$ cat src/rtl/zuc_pkg.sv
// Shared types and helpers for the EEA3 confidentiality engine.
// Holds the FSM encoding, the IV byte layout and the last-word mask.
package zuc_pkg;

   typedef enum logic [2:0] {
      ST_IDLE,
      ST_LOAD,
      ST_START,
      ST_RUN,
      ST_DRAIN
   } state_t;

   localparam int         IV_HALF_W = 64;
   localparam logic [1:0] IV4_PAD   = 2'b00;
   localparam logic [23:0] IV5_7    = 24'h000000;

   // IV0..7 = COUNT bytes, {BEARER,DIR,00}, three zero bytes; IV8..15 repeat them.
   function automatic logic [127:0] build_iv(input logic [31:0] count,
                                             input logic [4:0]  bearer,
                                             input logic        dir);
      logic [IV_HALF_W-1:0] half;
      half = {count, bearer, dir, IV4_PAD, IV5_7};
      return {half, half};
   endfunction

   // Keeps the lb most significant bits; lb == 0 means the word is full.
   function automatic logic [31:0] last_mask(input logic [4:0] lb);
      return (lb == 5'd0) ? 32'hFFFF_FFFF : ~(32'hFFFF_FFFF >> lb);
   endfunction

endpackage

$ cat src/rtl/zuc_ks_fifo.sv
// Keystream skid buffer between the keystream core and the XOR datapath.
// Flush empties it in one cycle; push while full is accepted only alongside a pop.
module zuc_ks_fifo #(
   parameter int DEPTH = 2,
   parameter int W     = 32
) (
   input  logic         clk,
   input  logic         rstn,
   input  logic         flush_i,
   input  logic         push_i,
   input  logic [W-1:0] push_data_i,
   input  logic         pop_i,
   output logic         full_o,
   output logic         empty_o,
   output logic [W-1:0] head_o
);

   localparam int AW = $clog2(DEPTH);

   logic [W-1:0]  mem_q [DEPTH];
   logic [AW-1:0] wr_q;
   logic [AW-1:0] rd_q;
   logic [AW:0]   cnt_q;
   logic          do_push;
   logic          do_pop;

   assign empty_o = (cnt_q == '0);
   assign full_o  = (cnt_q == (AW+1)'(DEPTH));
   assign head_o  = mem_q[rd_q];
   assign do_pop  = pop_i && !empty_o;
   assign do_push = push_i && (!full_o || do_pop);

   always_ff @(posedge clk or negedge rstn) begin
      if (!rstn) begin
         wr_q  <= '0;
         rd_q  <= '0;
         cnt_q <= '0;
      end else if (flush_i) begin
         wr_q  <= '0;
         rd_q  <= '0;
         cnt_q <= '0;
      end else begin
         if (do_push) wr_q <= wr_q + AW'(1);
         if (do_pop)  rd_q <= rd_q + AW'(1);
         case ({do_push, do_pop})
            2'b10:   cnt_q <= cnt_q + (AW+1)'(1);
            2'b01:   cnt_q <= cnt_q - (AW+1)'(1);
            default: cnt_q <= cnt_q;
         endcase
      end
   end

   always_ff @(posedge clk) begin
      if (do_push && !flush_i) mem_q[wr_q] <= push_data_i;
   end

endmodule

$ cat src/rtl/zuc_eea3_crypt.sv
// EEA3 engine: loads CK/IV into the keystream core, then XORs keystream onto the payload.
// One word per cycle, one cycle din->dout latency; output register stalls on dout_ready_i.
module zuc_eea3_crypt
   import zuc_pkg::*;
#(
   parameter int FIFO_DEPTH = 2,
   parameter int LEN_W      = 32
) (
   input  logic             clk,
   input  logic             rstn,
   input  logic             cfg_valid_i,
   output logic             cfg_ready_o,
   input  logic [127:0]     cfg_ck_i,
   input  logic [31:0]      cfg_count_i,
   input  logic [4:0]       cfg_bearer_i,
   input  logic             cfg_dir_i,
   input  logic [LEN_W-1:0] cfg_len_i,
   output logic             ks_init_o,
   output logic             ks_start_o,
   output logic [127:0]     ks_key_o,
   output logic [127:0]     ks_iv_o,
   input  logic             ks_valid_i,
   input  logic [31:0]      ks_word_i,
   output logic             ks_ready_o,
   input  logic             din_valid_i,
   output logic             din_ready_o,
   input  logic [31:0]      din_data_i,
   output logic             dout_valid_o,
   input  logic             dout_ready_i,
   output logic [31:0]      dout_data_o,
   output logic             dout_last_o,
   output logic             busy_o
);

   localparam int NW_W = LEN_W - 4;

   state_t           state_q;
   logic [127:0]     key_q;
   logic [127:0]     iv_q;
   logic [NW_W-1:0]  nw_q;
   logic [NW_W-1:0]  wcnt_q;
   logic [4:0]       lb_q;
   logic [31:0]      dout_data_q;
   logic             dout_last_q;
   logic             dout_valid_q;
   logic             ks_init_q;
   logic             ks_start_q;

   logic [LEN_W:0]   len_rnd;
   logic [NW_W-1:0]  nw_d;
   logic [31:0]      dout_data_d;
   logic [31:0]      ks_head;
   logic             fifo_full;
   logic             fifo_empty;
   logic             fifo_flush;
   logic             fifo_push;
   logic             out_free;
   logic             is_last;
   logic             fire;

   // A zero length is illegal; it is folded into a single full word.
   assign len_rnd = {1'b0, cfg_len_i} + (LEN_W+1)'(31);
   assign nw_d    = (len_rnd[LEN_W:5] == '0) ? NW_W'(1) : len_rnd[LEN_W:5];

   assign out_free    = !dout_valid_q || dout_ready_i;
   assign din_ready_o = (state_q == ST_RUN) && !fifo_empty && out_free && (wcnt_q != nw_q);
   assign fire        = din_valid_i && din_ready_o;
   assign is_last     = (wcnt_q + NW_W'(1)) == nw_q;
   assign dout_data_d = (din_data_i ^ ks_head) & (is_last ? last_mask(lb_q) : 32'hFFFF_FFFF);

   assign ks_ready_o = ((state_q == ST_RUN) && !fifo_full) || (state_q == ST_DRAIN);
   assign fifo_push  = ks_valid_i && ks_ready_o;
   assign fifo_flush = (state_q == ST_DRAIN);

   zuc_ks_fifo #(
      .DEPTH (FIFO_DEPTH),
      .W     (32)
   ) u_ks_fifo (
      .clk         (clk),
      .rstn        (rstn),
      .flush_i     (fifo_flush),
      .push_i      (fifo_push),
      .push_data_i (ks_word_i),
      .pop_i       (fire),
      .full_o      (fifo_full),
      .empty_o     (fifo_empty),
      .head_o      (ks_head)
   );

   always_ff @(posedge clk or negedge rstn) begin
      if (!rstn) begin
         state_q      <= ST_IDLE;
         key_q        <= '0;
         iv_q         <= '0;
         nw_q         <= '0;
         wcnt_q       <= '0;
         lb_q         <= '0;
         dout_data_q  <= '0;
         dout_last_q  <= 1'b0;
         dout_valid_q <= 1'b0;
         ks_init_q    <= 1'b0;
         ks_start_q   <= 1'b0;
      end else begin
         ks_init_q  <= 1'b0;
         ks_start_q <= 1'b0;
         case (state_q)
            ST_IDLE: begin
               if (cfg_valid_i) begin
                  key_q     <= cfg_ck_i;
                  iv_q      <= build_iv(cfg_count_i, cfg_bearer_i, cfg_dir_i);
                  nw_q      <= nw_d;
                  lb_q      <= cfg_len_i[4:0];
                  wcnt_q    <= '0;
                  ks_init_q <= 1'b1;
                  state_q   <= ST_LOAD;
               end
            end
            ST_LOAD: begin
               ks_start_q <= 1'b1;
               state_q    <= ST_START;
            end
            ST_START: state_q <= ST_RUN;
            ST_RUN: begin
               if (fire) begin
                  dout_data_q  <= dout_data_d;
                  dout_last_q  <= is_last;
                  dout_valid_q <= 1'b1;
                  wcnt_q       <= wcnt_q + NW_W'(1);
               end else if (dout_ready_i) begin
                  dout_valid_q <= 1'b0;
               end
               // The final word cannot fire again, so this handshake closes the message.
               if (dout_valid_q && dout_ready_i && dout_last_q) state_q <= ST_DRAIN;
            end
            ST_DRAIN: begin
               dout_last_q <= 1'b0;
               state_q     <= ST_IDLE;
            end
            default: state_q <= ST_IDLE;
         endcase
      end
   end

   assign cfg_ready_o  = (state_q == ST_IDLE);
   assign busy_o       = (state_q != ST_IDLE);
   assign ks_init_o    = ks_init_q;
   assign ks_start_o   = ks_start_q;
   assign ks_key_o     = key_q;
   assign ks_iv_o      = iv_q;
   assign dout_valid_o = dout_valid_q;
   assign dout_data_o  = dout_data_q;
   assign dout_last_o  = dout_last_q;

endmodule

$ cat config.mk
export PLATFORM = ihp-sg13g2
export DESIGN_NAME = zuc_eea3_crypt
export DESIGN_NICKNAME = d
export VERILOG_FILES = /design/src/rtl/zuc_pkg.sv /design/src/rtl/zuc_ks_fifo.sv /design/src/rtl/zuc_eea3_crypt.sv
export SDC_FILE = /design/constraint.sdc
export NUM_CORES = 1
export LEC_CHECK = 0
export BUFFER_PORTS_ARGS = -buffer_cell sg13g2_buf_2
export CORE_MARGIN = 20
export CORE_UTILIZATION = 35
export CTS_CLUSTER_SIZE = 8
export DETAILED_ROUTE_END_ITERATION = 8
export PLACE_DENSITY_LB_ADDON = 0.15
export SETUP_SLACK_MARGIN = 0.3
export SLEW_MARGIN = 40
export SYNTH_ARGS = -nofsm -noshare
export SYNTH_HDL_FRONTEND = slang
export SYNTH_SLANG_ARGS = --single-unit
$ cat constraint.sdc
create_clock -name clk -period 2.06 [get_ports clk]
set_input_delay 0.206 -clock clk [delete_from_list [all_inputs] [get_ports clk]]
set_output_delay 0.206 -clock clk [all_outputs]
set_load 0.05 [all_outputs]
**After elaboration in Yosys (flattened, before gate mapping)**

Memories as Yosys holds them, arrays and structs flattened.
Cells that the tools add are included.

- Bits in registers: 308
- RAM bits: 64
- Output and inout bits: 296
- Memories: 1

Memory list:

| memory | words | bits a word | read ports | clocked after Yosys merged registers in | write ports | line | text |
|---|---|---|---|---|---|---|---|
| u_ks_fifo.mem_q | 2 | 32 | 1 | 0 | 1 | zuc_ks_fifo.sv:20 | `logic [W-1:0] mem_q [DEPTH];` |

- Equality and inequality tests: 12
- Multiplexer cells: 24
- Reduce and logical (&&, ||, !) cells: 35
- Shift operators: 1
- Add/subtract/negate cells: 6
- Bitwise operators: 3

Operators with widths:

| kind | number |
|---|---|
| 28-bit two-way mux | 3 |
| 32-bit two-way mux | 2 |
| 28-bit one-hot mux with 2 select lines | 1 |
| 32-bit by 5-bit adder with 33-bit output, second input constant | 1 |
| 32-bit bitwise AND | 1 |
| 32-bit NOT | 1 |
| 32-bit by 5-bit right shift with 32-bit output, first input constant | 1 |
| 32-bit bitwise XOR | 1 |
| 28-bit by 1-bit adder with 28-bit output, second input constant | 1 |
| 28-bit equality test | 1 |
| 28-bit zero test | 1 |
| 28-bit != test | 1 |
| 1-bit two-way mux | 12 |
| 3-bit one-hot mux with 4 select lines | 1 |
| 1-bit logical AND | 11 |
| 2-bit AND reduction | 5 |
| 2-bit nonzero test | 5 |
| 3-bit by 2-bit equality test with 1-bit output, second input constant | 2 |
| 3-bit two-way mux | 2 |
| 3-bit nonzero test | 2 |
| 5-bit zero test | 1 |
| 2-bit equality test, second input constant | 2 |
| 1-bit zero test | 4 |
| 2-bit by 1-bit != test with 1-bit output, second input constant | 2 |
| other kinds (14) | 17 |

**Logic depth before layout (Yosys ltp)**

Gate-level depths: netlist (run 1).

- Depth after elaboration: 12
- Depth in mapped cells: 15

**Modules after synthesis**

Synthesis (run 1) repeated with hierarchy kept, for this count alone.

- Cell total of the unflattened synthesis: 1,430
- Area, all modules: 29,344.1 um^2

Modules (own cells, without submodules):

| module | area an instance (um^2) | cells an instance | instances |
|---|---|---|---|
| zuc_eea3_crypt | 23,855.6 | 1,232 | 1 |
| zuc_ks_fifo | 5,488.6 | 198 | 1 |

**Worst setup path before layout (run 1)**

Ideal clock, no wire load.

- Kind: reg-to-reg
- Start: register state_q[1]
- End: register iv_q[106], in the netlist ks_iv_o[106]
- Data arrival time: 1,817 ps
- Library setup time: 123 ps
- Clock period less this slack: 1,940 ps
- Cell stages (with the launch flop): 9
- Slack: 120 ps
- Required time: 1,937 ps
- Cells stage by stage: dfrbpq_1 > buf_1 > nor3_1 > nand2_1 > buf_1 > inv_1 > buf_1 > buf_1 > mux2_1

- Word-level cells in the longest chain between the ends: 2

RTL lines:

| what | line | text |
|---|---|---|
| start: declaration | zuc_eea3_crypt.sv:37 | `state_t state_q;` |
| start signal: assignment | zuc_eea3_crypt.sv:92 | `state_q <= ST_IDLE;` |
| start signal: assignment | zuc_eea3_crypt.sv:115 | `state_q <= ST_LOAD;` |
| start signal: assignment | zuc_eea3_crypt.sv:120 | `state_q <= ST_START;` |
| 3-bit zero test | -- |  |
| named net cfg_ready_o | zuc_eea3_crypt.sv:12 | `output logic cfg_ready_o,` |
| 2-bit AND reduction (no source line) | -- |  |
| end signal: assignment | zuc_eea3_crypt.sv:110 | `iv_q <= build_iv(cfg_count_i, cfg_bearer_i, cfg_dir_i);` |
| end: declaration | zuc_eea3_crypt.sv:39 | `logic [127:0] iv_q;` |

The timed path passes the listed nets, and every way through them passes these cells.
A chain may end at the register's enable or synchronous reset.

**Worst setup path after layout (run 1)**

- Start: register wcnt_q[3]
- End: register dout_data_q[28], in the netlist dout_data_o[28]

- Word-level cells in the longest chain between the ends: 4
- Elaborated cells on any way between the ends: 8
- Classes of those cells: add/sub (1); eq/ne (2); mux (1); bitwise (1); reduce/logical (3)

RTL lines:

| what | line | text |
|---|---|---|
| start: declaration | zuc_eea3_crypt.sv:41 | `logic [NW_W-1:0] wcnt_q;` |
| start signal: assignment | zuc_eea3_crypt.sv:128 | `wcnt_q <= wcnt_q + NW_W'(1);` |
| 28-bit by 1-bit adder with 28-bit output / 28-bit != test (equally long branches) | zuc_eea3_crypt.sv:68, zuc_eea3_crypt.sv:66 |  |
| 28-bit equality test / 1-bit logical AND (equally long branches) | zuc_eea3_crypt.sv:68, zuc_eea3_crypt.sv:66 |  |
| 32-bit two-way mux / 1-bit logical AND (equally long branches) | zuc_eea3_crypt.sv:69, zuc_eea3_crypt.sv:67 |  |
| 32-bit bitwise AND / 2-bit AND reduction (equally long branches) | -- |  |
| end signal: assignment | zuc_eea3_crypt.sv:125 | `dout_data_q <= dout_data_d;` |
| end: declaration | zuc_eea3_crypt.sv:43 | `logic [31:0] dout_data_q;` |

Parallel ways exist; a longest one is shown, timed or not.

==> out/metrics.cfg, run 1 <==
[floorplanning]
rows = 76
dieArea_mm2 = 0.110
core_area_mm2 = 0.0836
fp.dieH_um = 331
die_w_um = 331
pin_count = 564
taps = 0
initial_core_util = 0.356

[placed_design]
dp.cells = 2059
place.gp.congestion = 0.639
post_dp_cell_area_mm2 = 0.0348
place_hpwl_um = 58800
pre_cts_ws_ns = -0.0429
portBuffers = 511

[detailed_routing]
drt-vias-per-instance = 5.70
drt-total-wl_um = 72400
firstDrtPassIters = 4
ant_nets = 0
first_iter_violations = 536
route.detailed.drc = 0
dr_total_vias = 12400
wl_per_cell_um = 33.4

[clock_network]
clk_pin_slew_ns = 0.03
cts_root_buf = buf_16
cts_buffers = 51
cts_tree = done
cts_buffer_depth = 3
htreeDepth = 3
insertion_delay_ns = 0.28
clock-sinks = 334

[critical_path]
critPathArrivalTime_ns = 2.00
cp-startpoint = wcnt_q[3]
required_ns = 2.21
critical_path_class = reg2reg
critPathMaxFanout = 6
critPathCaptureType = flop
start_kind = flop
worstReg2RegStart = wcnt_q[3]

[synth]
synth.top_cell.area_share = 0.551
ys_ff_latch = 334
synth_top_cells_by_count = dfrbpq_1 (334), mux2_1 (272), buf_1 (165)
yosysMostFrequentCell = dfrbpq_1
seq_area_frac_synth = 0.551
yosys_warnings = 1
synth_top_area_cell = dfrbpq_1
avgSynthCellArea_um2 = 20.5
ys_types = 39
syn_inst = 1452
syn_area_mm2 = 0.0297
synth_top_flop_cell = dfrbpq_1
yosys-top-cells-area = dfrbpq_1 (55%), mux2_1 (17%), buf_1 (4.0%)

[final_layout]
syn2layout_area_growth_pct = 28.4
multi_input_area_mm2 = 0.0114
drive_gt1_frac = 0.321
diodes = 0
nFillCells = 4881
final_area_mm2 = 0.0382
stdcell_count = 2170
nNetsFinal = 2433
ff_latch_area_mm2 = 0.0164
post-route-util = 0.457

[sta]
hold_violations = 0
grt_setup_unrepaired = yes
drv_slew = 0
clock_skew_ns = 0.00739
fin_tns_setup_ns = 0
fmax_mhz = 541
setup_viol = 0
final.period_utilization = 0.897
finalCriticalPeriod_ns = 1.85
fin_ws_ns = 0.213
worstMarginPinSlew_ns = 0.443
slew-limit-headroom = 0.823
drv_fanout = 0

[global_route]
grt_pass1_vias = 13300
grt_pass1_wl_um = 105000
busiest_layer = Metal2
use_metal3 = 0.146
grtUsagemetal4 = 0.000154
grt_use_total = 0.0832
grt_max_degree = 9
overflow = 0
antenna_found_initial = 0
metal2_usage = 0.190

[status]
status = finished clean

[worst_hold_path]
worstHoldStart = cfg_ck_i[5]
hp-class = in2reg

[run]
max-cap-violations = 0

[power]
power.density_mw_per_mm2 = 537
peakVddDrop_v = 0.0113
power.leakage_nw = 3100

## report_power, final
group	total, mW	switching [mW]	internal (mW)
logic	3.76	2.01	1.75
clock network	6.05	2.02	4.02
registers	10.7	0.447	10.2
total	20.5	4.48	16.0
## final timing paths
check / to / cells past startpoint / slack (ns)
setup / recovery: dout_data_o[28] / 12 / 0.21
hold / removal: ks_key_o[5] / 2 / 0.11
setup reg to reg: dout_data_o[28] / 12 / 0.21
hold reg to reg: dout_data_o[26] / 2 / 0.29
max in group asynchronous: ks_key_o[40] / 4 / 1.15
min in group asynchronous: ks_key_o[47] / 2 / 0.33
## cell usage in the layout (no fill, tap or decap), drive strengths merged
| cell type | n |
|---|---|
| buf | 808 |
| a22oi | 8 |
| a21oi | 80 |
| xor2 | 38 |
| nand3b | 5 |
| mux2 | 272 |
| or2 | 10 |
| a21o | 9 |
| o21ai | 59 |
| nor2 | 74 |
| inv | 29 |
| or4 | 4 |
| dfrbpq | 334 |
| nand2b | 13 |
| xnor2 | 75 |
| tiehi | 64 |
| a221oi | 4 |
| and3 | 10 |
| nand2 | 71 |
| nor3 | 27 |
| nor2b | 10 |
| nand4 | 30 |
| tielo | 52 |
| nand3 | 34 |
| and4 | 11 |
| and2 | 19 |
| nor4 | 20 |
## flip-flops by register name, indices dropped and copies added, names as in the netlist
name,cells
ks_start_o,1
u_ks_fifo.mem_q,64
state_q,3
dout_last_o,1
dout_data_o,32
ks_init_o,1
ks_iv_o,38
u_ks_fifo.rd_q,1
ks_key_o,128
dout_valid_o,1
wcnt_q,28
lb_q,5
u_ks_fifo.cnt_q,2
nw_q,28
u_ks_fifo.wr_q,1
## through the flow
step           hold WS (ns)  total power, mW
6_report              0.114             20.5
3_5_place_dp          0.282             14.4
3_3_place_gp          0.272             14.4
2_1_floorplan         0.270             13.2
4_1_cts              0.0589             20.5
5_1_grt              0.0506             21.2
## logic make-up after synthesis
kind of cell | share of synthesized area
other cells | 0.000488
buf+inv | 0.0697
xor+xnor | 0.0552
flops | 0.551
compound gates | 0.0546
simple gates | 0.103
mux | 0.166
## critical path: stages, from the launching register on
cell	delay, ns
dfrbpq_2	0.19
and4_1	0.21
buf_8	0.11
nand4_1	0.10
buf_1	0.10
mux2_1	0.12
a221oi_1	0.11
and3_1	0.16
and4_2	0.22
buf_2	0.10
buf_8	0.08
and2_2	0.13
a21oi_1	0.07
## routing by layer
layer | vias to the layer above | routed length (µm)
Metal1 | 6492 | -
Metal2 | 5728 | 36100
Metal3 | 150 | 35300
Metal4 | 2 | 953
Metal5 | - | 18
## cell type report
class / instances / area share
inverter: 28 / 0.00404
clock inverter: 1 / 0.000190
multi-input combinational: 883 / 0.299
clock buffer: 57 / 0.0678
timing repair buffer: 751 / 0.177
tie: 116 / 0.0221
sequential: 334 / 0.430
## what timing repair did
action | 4_1_cts | 5_1_grt
setup buffers | 31 | 22
hold buffers | 0 | 0
pin swaps | 23 | 25
cloned | 0 | 0
resized for setup | 40 | 39
endpoints found under the setup margin | 45 | 74
No activity file was read; power rests on OpenSTA's default activity.
==> run 2, diff against run 1 <==
--- a/config.mk
+++ b/config.mk
@@ -10,7 +10,7 @@
 export CORE_UTILIZATION = 35
 export CTS_CLUSTER_SIZE = 8
 export DETAILED_ROUTE_END_ITERATION = 8
-export PLACE_DENSITY_LB_ADDON = 0.15
+export PLACE_DENSITY = 0.54
 export SETUP_SLACK_MARGIN = 0.3
 export SLEW_MARGIN = 40
 export SYNTH_ARGS = -nofsm -noshare
==> constraint.sdc (replaced) <==
create_clock -name clk -period 1.71 [get_ports clk]
set_input_delay 0.171 -clock clk [delete_from_list [all_inputs] [get_ports clk]]
set_output_delay 0.171 -clock clk [all_outputs]
set_load 0.05 [all_outputs]
==> run 2 against run 1 <==
- via count rose by 2.6%
- routed wire length rose by 3.6%
- largest cell class unchanged
- combinational power rose by 41%
- non-clock buffer count rose by 71
- clock skew barely moved
- die area did not move
- sequential power rose by 20%
- worst setup slack got worse by 0.34 ns
- power rose by 24%
- the flow now finishes with violations (negative setup slack)
- sequential share of layout area fell by 1.7 points
- critical path type unchanged
- clock power rose by 20%
==> out/metrics.cfg, run 2 (synthesized netlist as in run 1, its figures left out) <==
[status]
status = finished with violations
violations = negative setup slack

[detailed_routing]
wl_per_cell_um = 33.5  ; +0.33%
dr_total_vias = 12700  ; +2.6%
drt-total-wl_um = 75000  ; +3.6%
metal3WireLength_um = 33500  ; -4.9%
firstDrtPassIters = 4  ; unchanged
first_iter_violations = 631  ; +18%
drt-vias-per-instance = 5.66  ; -0.66%
metal4WireLength_um = 946  ; -0.73%
route.detailed.drc = 0  ; unchanged
ant_nets = 0  ; unchanged
wl_metal2_um = 40500  ; +12%

[critical_path]
critPathMaxFanout = 8  ; +2
max_stage_delay_ns = 0.25  ; +0.03 ns
r2r-end = dout_data_o[1]
critical_path_class = reg2reg
path_cells = and4_1 > buf_2 > nand4_1 > mux2_1 > a221oi_1 > and3_1 > and4_2 > and2_2 > buf_8 > a21oi_2
start_kind = flop
timing.critical_path.to = dout_data_o[1]
worst-r2r-cell-count = 10  ; -2
critPathArrivalTime_ns = 1.99  ; about the same
cp-startpoint = wcnt_q[0]
required_ns = 1.86  ; -0.35 ns
critPathCaptureType = flop
slowest_stage = and4_2
timing.reg2reg.setup_slack_ns = -0.13  ; -0.34 ns
worstReg2RegStart = wcnt_q[0]

[sta]
clock_skew_ns = 0.00738  ; -0.00000472 ns
fin_ws_ns = -0.129  ; -0.342 ns
worstMarginPinSlew_ns = 0.394  ; -0.0485 ns
grt_setup_unrepaired = yes
final.period_utilization = 1.08  ; +0.179
drv_slew = 0  ; unchanged
slew-limit-headroom = 0.843  ; +0.0194
hold_violations = 0  ; unchanged
setup_viol = 38  ; +38
fmax_mhz = 544  ; +0.45%
fin_tns_setup_ns = -3.46  ; -3.46 ns
finalCriticalPeriod_ns = 1.84  ; -0.00823 ns
drv_fanout = 0  ; unchanged

[power]
p_clk_frac = 0.286  ; -0.009
power.switching_mw = 5.55  ; +24%
swShare = 0.219  ; about the same
power_mw = 25.4  ; +24%
peakVddDrop_v = 0.00997  ; -12%
power.density_mw_per_mm2 = 640  ; +19%
p_int_mw = 19.8  ; +24%
share_seq_of_total_power = 0.505  ; -0.016
p_comb_frac = 0.209  ; +0.025
power.leakage_nw = 3040  ; -1.9%

[floorplanning]
rows = 76  ; unchanged
initial_core_util = 0.356  ; unchanged
core_area_mm2 = 0.0836  ; unchanged
fp.dieH_um = 331  ; unchanged
taps = 0  ; unchanged
pin_count = 564  ; unchanged
die_w_um = 331  ; unchanged
dieArea_mm2 = 0.110  ; unchanged

[clock_network]
cts_hold_buf = 0  ; unchanged
clk_pin_slew_ns = 0.02  ; about the same
htreeDepth = 3  ; unchanged
cts_tree = done
cts_buffer_depth = 3  ; unchanged
clock-sinks = 334  ; unchanged
cts_buffers = 51  ; unchanged
insertion_delay_ns = 0.28  ; about the same
cts_root_buf = buf_16

[final_layout]
diodes = 0  ; unchanged
largest_reg_flops = 128  ; unchanged
nNetsFinal = 2504  ; +2.9%
final_area_mm2 = 0.0397  ; +4.0%
drive_gt1_frac = 0.340  ; +0.0193
syn2layout_area_growth_pct = 33.5
final_common_cell = buf_2
nFillCells = 4800  ; -1.7%
layout_common_cells = buf_2 (561), dfrbpq_1 (327), mux2_1 (272)

[global_route]
grt_pass1_wl_um = 108000  ; +3.6%
antenna_found_initial = 0  ; unchanged
grt_pass1_vias = 13700  ; +3.2%
grt_max_degree = 9  ; unchanged
overflow = 0  ; unchanged
grt_use_total = 0.0866  ; +0.00339

[placed_design]
post_dp_cell_area_mm2 = 0.0358  ; +2.7%
place_hpwl_um = 61500  ; +4.5%
portBuffers = 511  ; unchanged
place.gp.congestion = 0.624  ; -2.3%

[run]
max-cap-violations = 0  ; unchanged

[worst_hold_path]
hp-class = in2reg

[run 2: changes by cell type in the layout (fill, tap and decap cells not counted), sizes merged]
cell	previous run	this run
buf	808	879
[run 2: worst min path at each step]
stage / from / end / slack (ns) / cells after the start
after CTS: cfg_bearer_i[3] / ks_iv_o[94] / 0.02 / 2
after global routing: cfg_count_i[10] / ks_iv_o[106] / 0.01 / 2
after floorplan: rstn / dout_data_o[0] / 0.27 / 0
after detailed placement: nw_q[12] / nw_q[12] / 0.29 / 2
final: cfg_count_i[27] / ks_iv_o[123] / 0.08 / 2
after global placement: nw_q[9] / nw_q[9] / 0.29 / 2
[run 2: repair_timing]
action,in CTS,in global routing
pin swaps,42,31
setup buffers,28,18
gates cloned,0,0
resized for setup,79,44
endpoints found under the setup margin,165,146
[run 2: worst max-delay path: cells and delay by family, from the launching register on]
family	cells	cell delay, ns
and+or+nand+nor	5	0.98
buffers and inverters	2	0.24
DFF	1	0.19
muxes	1	0.16
AOI/OAI and AO/OA	2	0.15
[run 2: cell type report]
class	instances	area, µm²	area share
clock inverter	1	7.26	0.000183
tie	116	842	0.0212
clock buffer	57	2590	0.0652
multi-input combinational	883	11500	0.290
sequential	334	16400	0.413
inverter	28	160	0.00402
timing repair buffer	822	8220	0.207
[run 2: layer usage]
| metal | part of all wire | track usage | vias up |
|---|---|---|---|
| Metal5 | 0 | 0 | - |
| Metal4 | 0.013 | 0 | 0 |
| Metal3 | 0.45 | 0.141 | 159 |
| Metal2 | 0.54 | 0.212 | 5913 |
| Metal1 | - | - | 6620 |
[run 2: stage by stage]
step | instances | setup slack [ns] | hold WS, ns | util
6_report | 2241 | -0.129 | 0.0811 | 0.475
5_1_grt | 2241 | -0.292 | 0.0149 | 0.475
4_1_cts | 2223 | -0.128 | 0.0197 | 0.469
3_5_place_dp | 2137 | -0.181 | 0.286 | 0.428
3_3_place_gp | 2137 | -0.173 | 0.286 | 0.428
2_1_floorplan | 1566 | -0.0981 | 0.267 | -
[run 2: power by group through the flow]
stage | clock (mW) | combinational [mW] | sequential, mW
after CTS | 7.37 | 5.10 | 12.8
after global routing | 7.64 | 5.73 | 12.9
final | 7.27 | 5.30 | 12.8
after detailed placement | 0 | 4.71 | 12.9
after global placement | 0 | 4.67 | 12.9
after floorplan | 0 | 2.77 | 13.3
==> run 3, diff against run 2 <==
--- a/config.mk
+++ b/config.mk
@@ -6,11 +6,13 @@
 export NUM_CORES = 1
 export LEC_CHECK = 0
 export BUFFER_PORTS_ARGS = -buffer_cell sg13g2_buf_2
+export CAP_MARGIN = 20
 export CORE_MARGIN = 20
 export CORE_UTILIZATION = 35
 export CTS_CLUSTER_SIZE = 8
 export DETAILED_ROUTE_END_ITERATION = 8
 export PLACE_DENSITY = 0.54
+export REMOVE_ABC_BUFFERS = 1
 export SETUP_SLACK_MARGIN = 0.3
 export SLEW_MARGIN = 40
 export SYNTH_ARGS = -nofsm -noshare
==> run 3 against run 2 <==
- the run still ends with negative setup slack unresolved
- critical endpoint is now dout_data_o[6]
- sequential share of layout area grew 0.59 points
- sequential power is essentially flat
- largest power group unchanged
- largest cell class unchanged
- clock skew grew 0.00081 ns
- worst setup slack gained 0.037 ns
- non-clock buffer count shrank 23
- register-to-register slack gained 0.04 ns
- die area is the same
- design area shrank 1.3%
- core utilization shrank 0.63 points
==> out/metrics.cfg, run 3 (synthesized netlist as in run 1, its figures left out) <==
[status]
status = finished with violations
violations = negative setup slack

[placed_design]
portBuffers = 511  ; unchanged
place_hpwl_um = 59800  ; -2.7%
post_dp_cell_area_mm2 = 0.0357  ; -0.25%
dp.cells = 2134  ; -0.14%
place.gp.congestion = 0.613  ; -1.9%

[clock_network]
insertion_delay_ns = 0.28  ; about the same
htreeDepth = 3  ; unchanged
cts_hold_buf = 0  ; unchanged
clk_pin_slew_ns = 0.03  ; about the same
cts_buffers = 51  ; unchanged
clock-sinks = 334  ; unchanged
cts_buffer_depth = 3  ; unchanged
cts_root_buf = buf_16
cts_tree = done

[detailed_routing]
dr_total_vias = 12500  ; -1.5%
first_iter_violations = 457  ; -28%
wl_per_cell_um = 32.9  ; -1.8%
highest_layer = Metal5
metal3WireLength_um = 35800  ; +6.7%
drt-total-wl_um = 72900  ; -2.8%
ant_nets = 0  ; unchanged
firstDrtPassIters = 5  ; +1
route.detailed.drc = 0  ; unchanged
wl_metal2_um = 36100  ; -11%
metal4WireLength_um = 967  ; +2.2%
drt-vias-per-instance = 5.63  ; -0.52%

[sta]
clock_skew_ns = 0.00819  ; +0.000813 ns
fin_ws_ns = -0.0921  ; +0.0369 ns
setup_viol = 32  ; -16%
hold_violations = 0  ; unchanged
final.period_utilization = 1.05  ; -0.0216
slew-limit-headroom = 0.896  ; +0.0532
fmax_mhz = 555  ; +2.0%
grt_setup_unrepaired = yes
drv_fanout = 0  ; unchanged
worstMarginPinSlew_ns = 0.261  ; -0.133 ns
drv_slew = 0  ; unchanged
finalCriticalPeriod_ns = 1.80  ; -0.0369 ns

[global_route]
overflow = 0  ; unchanged
grt_use_total = 0.0843  ; -0.00225
grt_pass1_vias = 13800  ; +0.52%
grt_pass1_wl_um = 106000  ; -2.2%
antenna_found_initial = 0  ; unchanged
grt_max_degree = 9  ; unchanged

[final_layout]
nNetsFinal = 2481  ; -0.92%
syn2layout_area_growth_pct = 31.7
stdcell_count = 2218  ; -1.0%
final_area_mm2 = 0.0392  ; -1.3%
diodes = 0  ; unchanged
largest_reg_flops = 128  ; unchanged
layout_common_cells = buf_2 (561), dfrbpq_1 (320), mux2_1 (272)
drive_gt1_frac = 0.337  ; -0.00324
final_common_cell = buf_2
nFillCells = 4823  ; +0.48%

[power]
power.density_mw_per_mm2 = 640  ; about the same
power.leakage_nw = 3060  ; +0.80%
peakVddDrop_v = 0.0153  ; +54%

[critical_path]
critPathCaptureType = flop
path_cells = and4_2 > nand4_1 > buf_4 > buf_2 > o21ai_1 > and4_1 > nor4_2 > and4_2 > and2_2 > buf_8 > a21oi_2
critPathMaxFanout = 8  ; unchanged
timing.reg2reg.setup_slack_ns = -0.09  ; +0.04 ns
start_kind = flop
max_stage_delay_ns = 0.22  ; -0.03 ns
worst_path_most_repeated_cell = and4_2
slowest_stage = and4_2
critPathArrivalTime_ns = 1.95  ; -0.04 ns
critical_path_class = reg2reg
required_ns = 1.86  ; about the same

[floorplanning]
dieArea_mm2 = 0.110  ; unchanged
core_area_mm2 = 0.0836  ; unchanged
rows = 76  ; unchanged
fp.dieH_um = 331  ; unchanged
taps = 0  ; unchanged
pin_count = 564  ; unchanged
initial_core_util = 0.356  ; unchanged
die_w_um = 331  ; unchanged

[run]
max-cap-violations = 0  ; unchanged

[worst_hold_path]
hp-class = in2reg

run 3: worst paths after layout:
path,to,cells after the start,startpoint
worst max-delay path,dout_data_o[6],11,wcnt_q[0]
worst min-delay path,lb_q[4],3,cfg_len_i[4]
worst max register to register,dout_data_o[6],11,wcnt_q[0]
worst min register to register,dout_data_o[26],2,dout_data_o[26]
max in group asynchronous,wcnt_q[10],5,rstn
min in group asynchronous,ks_key_o[82],2,rstn
run 3: power by group:
part | switching, mW | total [mW] | internal [mW]
registers | 0.508 | 12.8 | 12.3
logic | 2.50 | 4.93 | 2.43
clock network | 2.44 | 7.29 | 4.85
total | 5.45 | 25.0 | 19.6
run 3: metrics by stage:
step | setup WS [ns] | utilization | power (mW) | setup TNS [ns] | hold WS [ns]
3_5_place_dp | -0.179 | 0.427 | 17.6 | -5.15 | 0.281
6_report | -0.0921 | 0.469 | 25.0 | -2.25 | 0.0678
2_1_floorplan | -4.47 | - | 15.8 | -869.42 | 0.264
4_1_cts | -0.130 | 0.462 | 25.0 | -3.36 | 0.0222
5_1_grt | -0.243 | 0.469 | 26.0 | -7.25 | 0.0241
3_3_place_gp | -0.149 | 0.427 | 17.6 | -3.76 | 0.276
run 3: area by class of cell:
class,instances,area [µm²],share of cell area
sequential,334,16400,0.419
multi-input combinational,883,11500,0.293
timing repair buffer,799,7710,0.197
clock buffer,57,2590,0.0660
tie,116,842,0.0215
inverter,28,154,0.00394
clock inverter,1,7.26,0.000185
run 3: repair_timing:
| action | CTS | global route |
|---|---|---|
| resized for setup | 51 | 60 |
| setup buffers | 12 | 14 |
| endpoints found under the hold margin | 0 | 0 |
| pin swaps | 16 | 33 |
| endpoints found under the setup margin | 186 | 204 |
run 3: critical path, delay by kind of cell (launching register included):
family          cells  cell delay, ns
buf+inv             3            0.40
compound gates      2            0.18
simple gates        6            0.90
flops               1            0.19
run 3: metal layers:
| layer | global-route usage | vias up |
|---|---|---|
| Metal1 | - | 6580 |
| Metal2 | 0.189 | 5776 |
| Metal3 | 0.150 | 139 |
| Metal4 | 0.00127 | 2 |
| Metal5 | 0 | - |
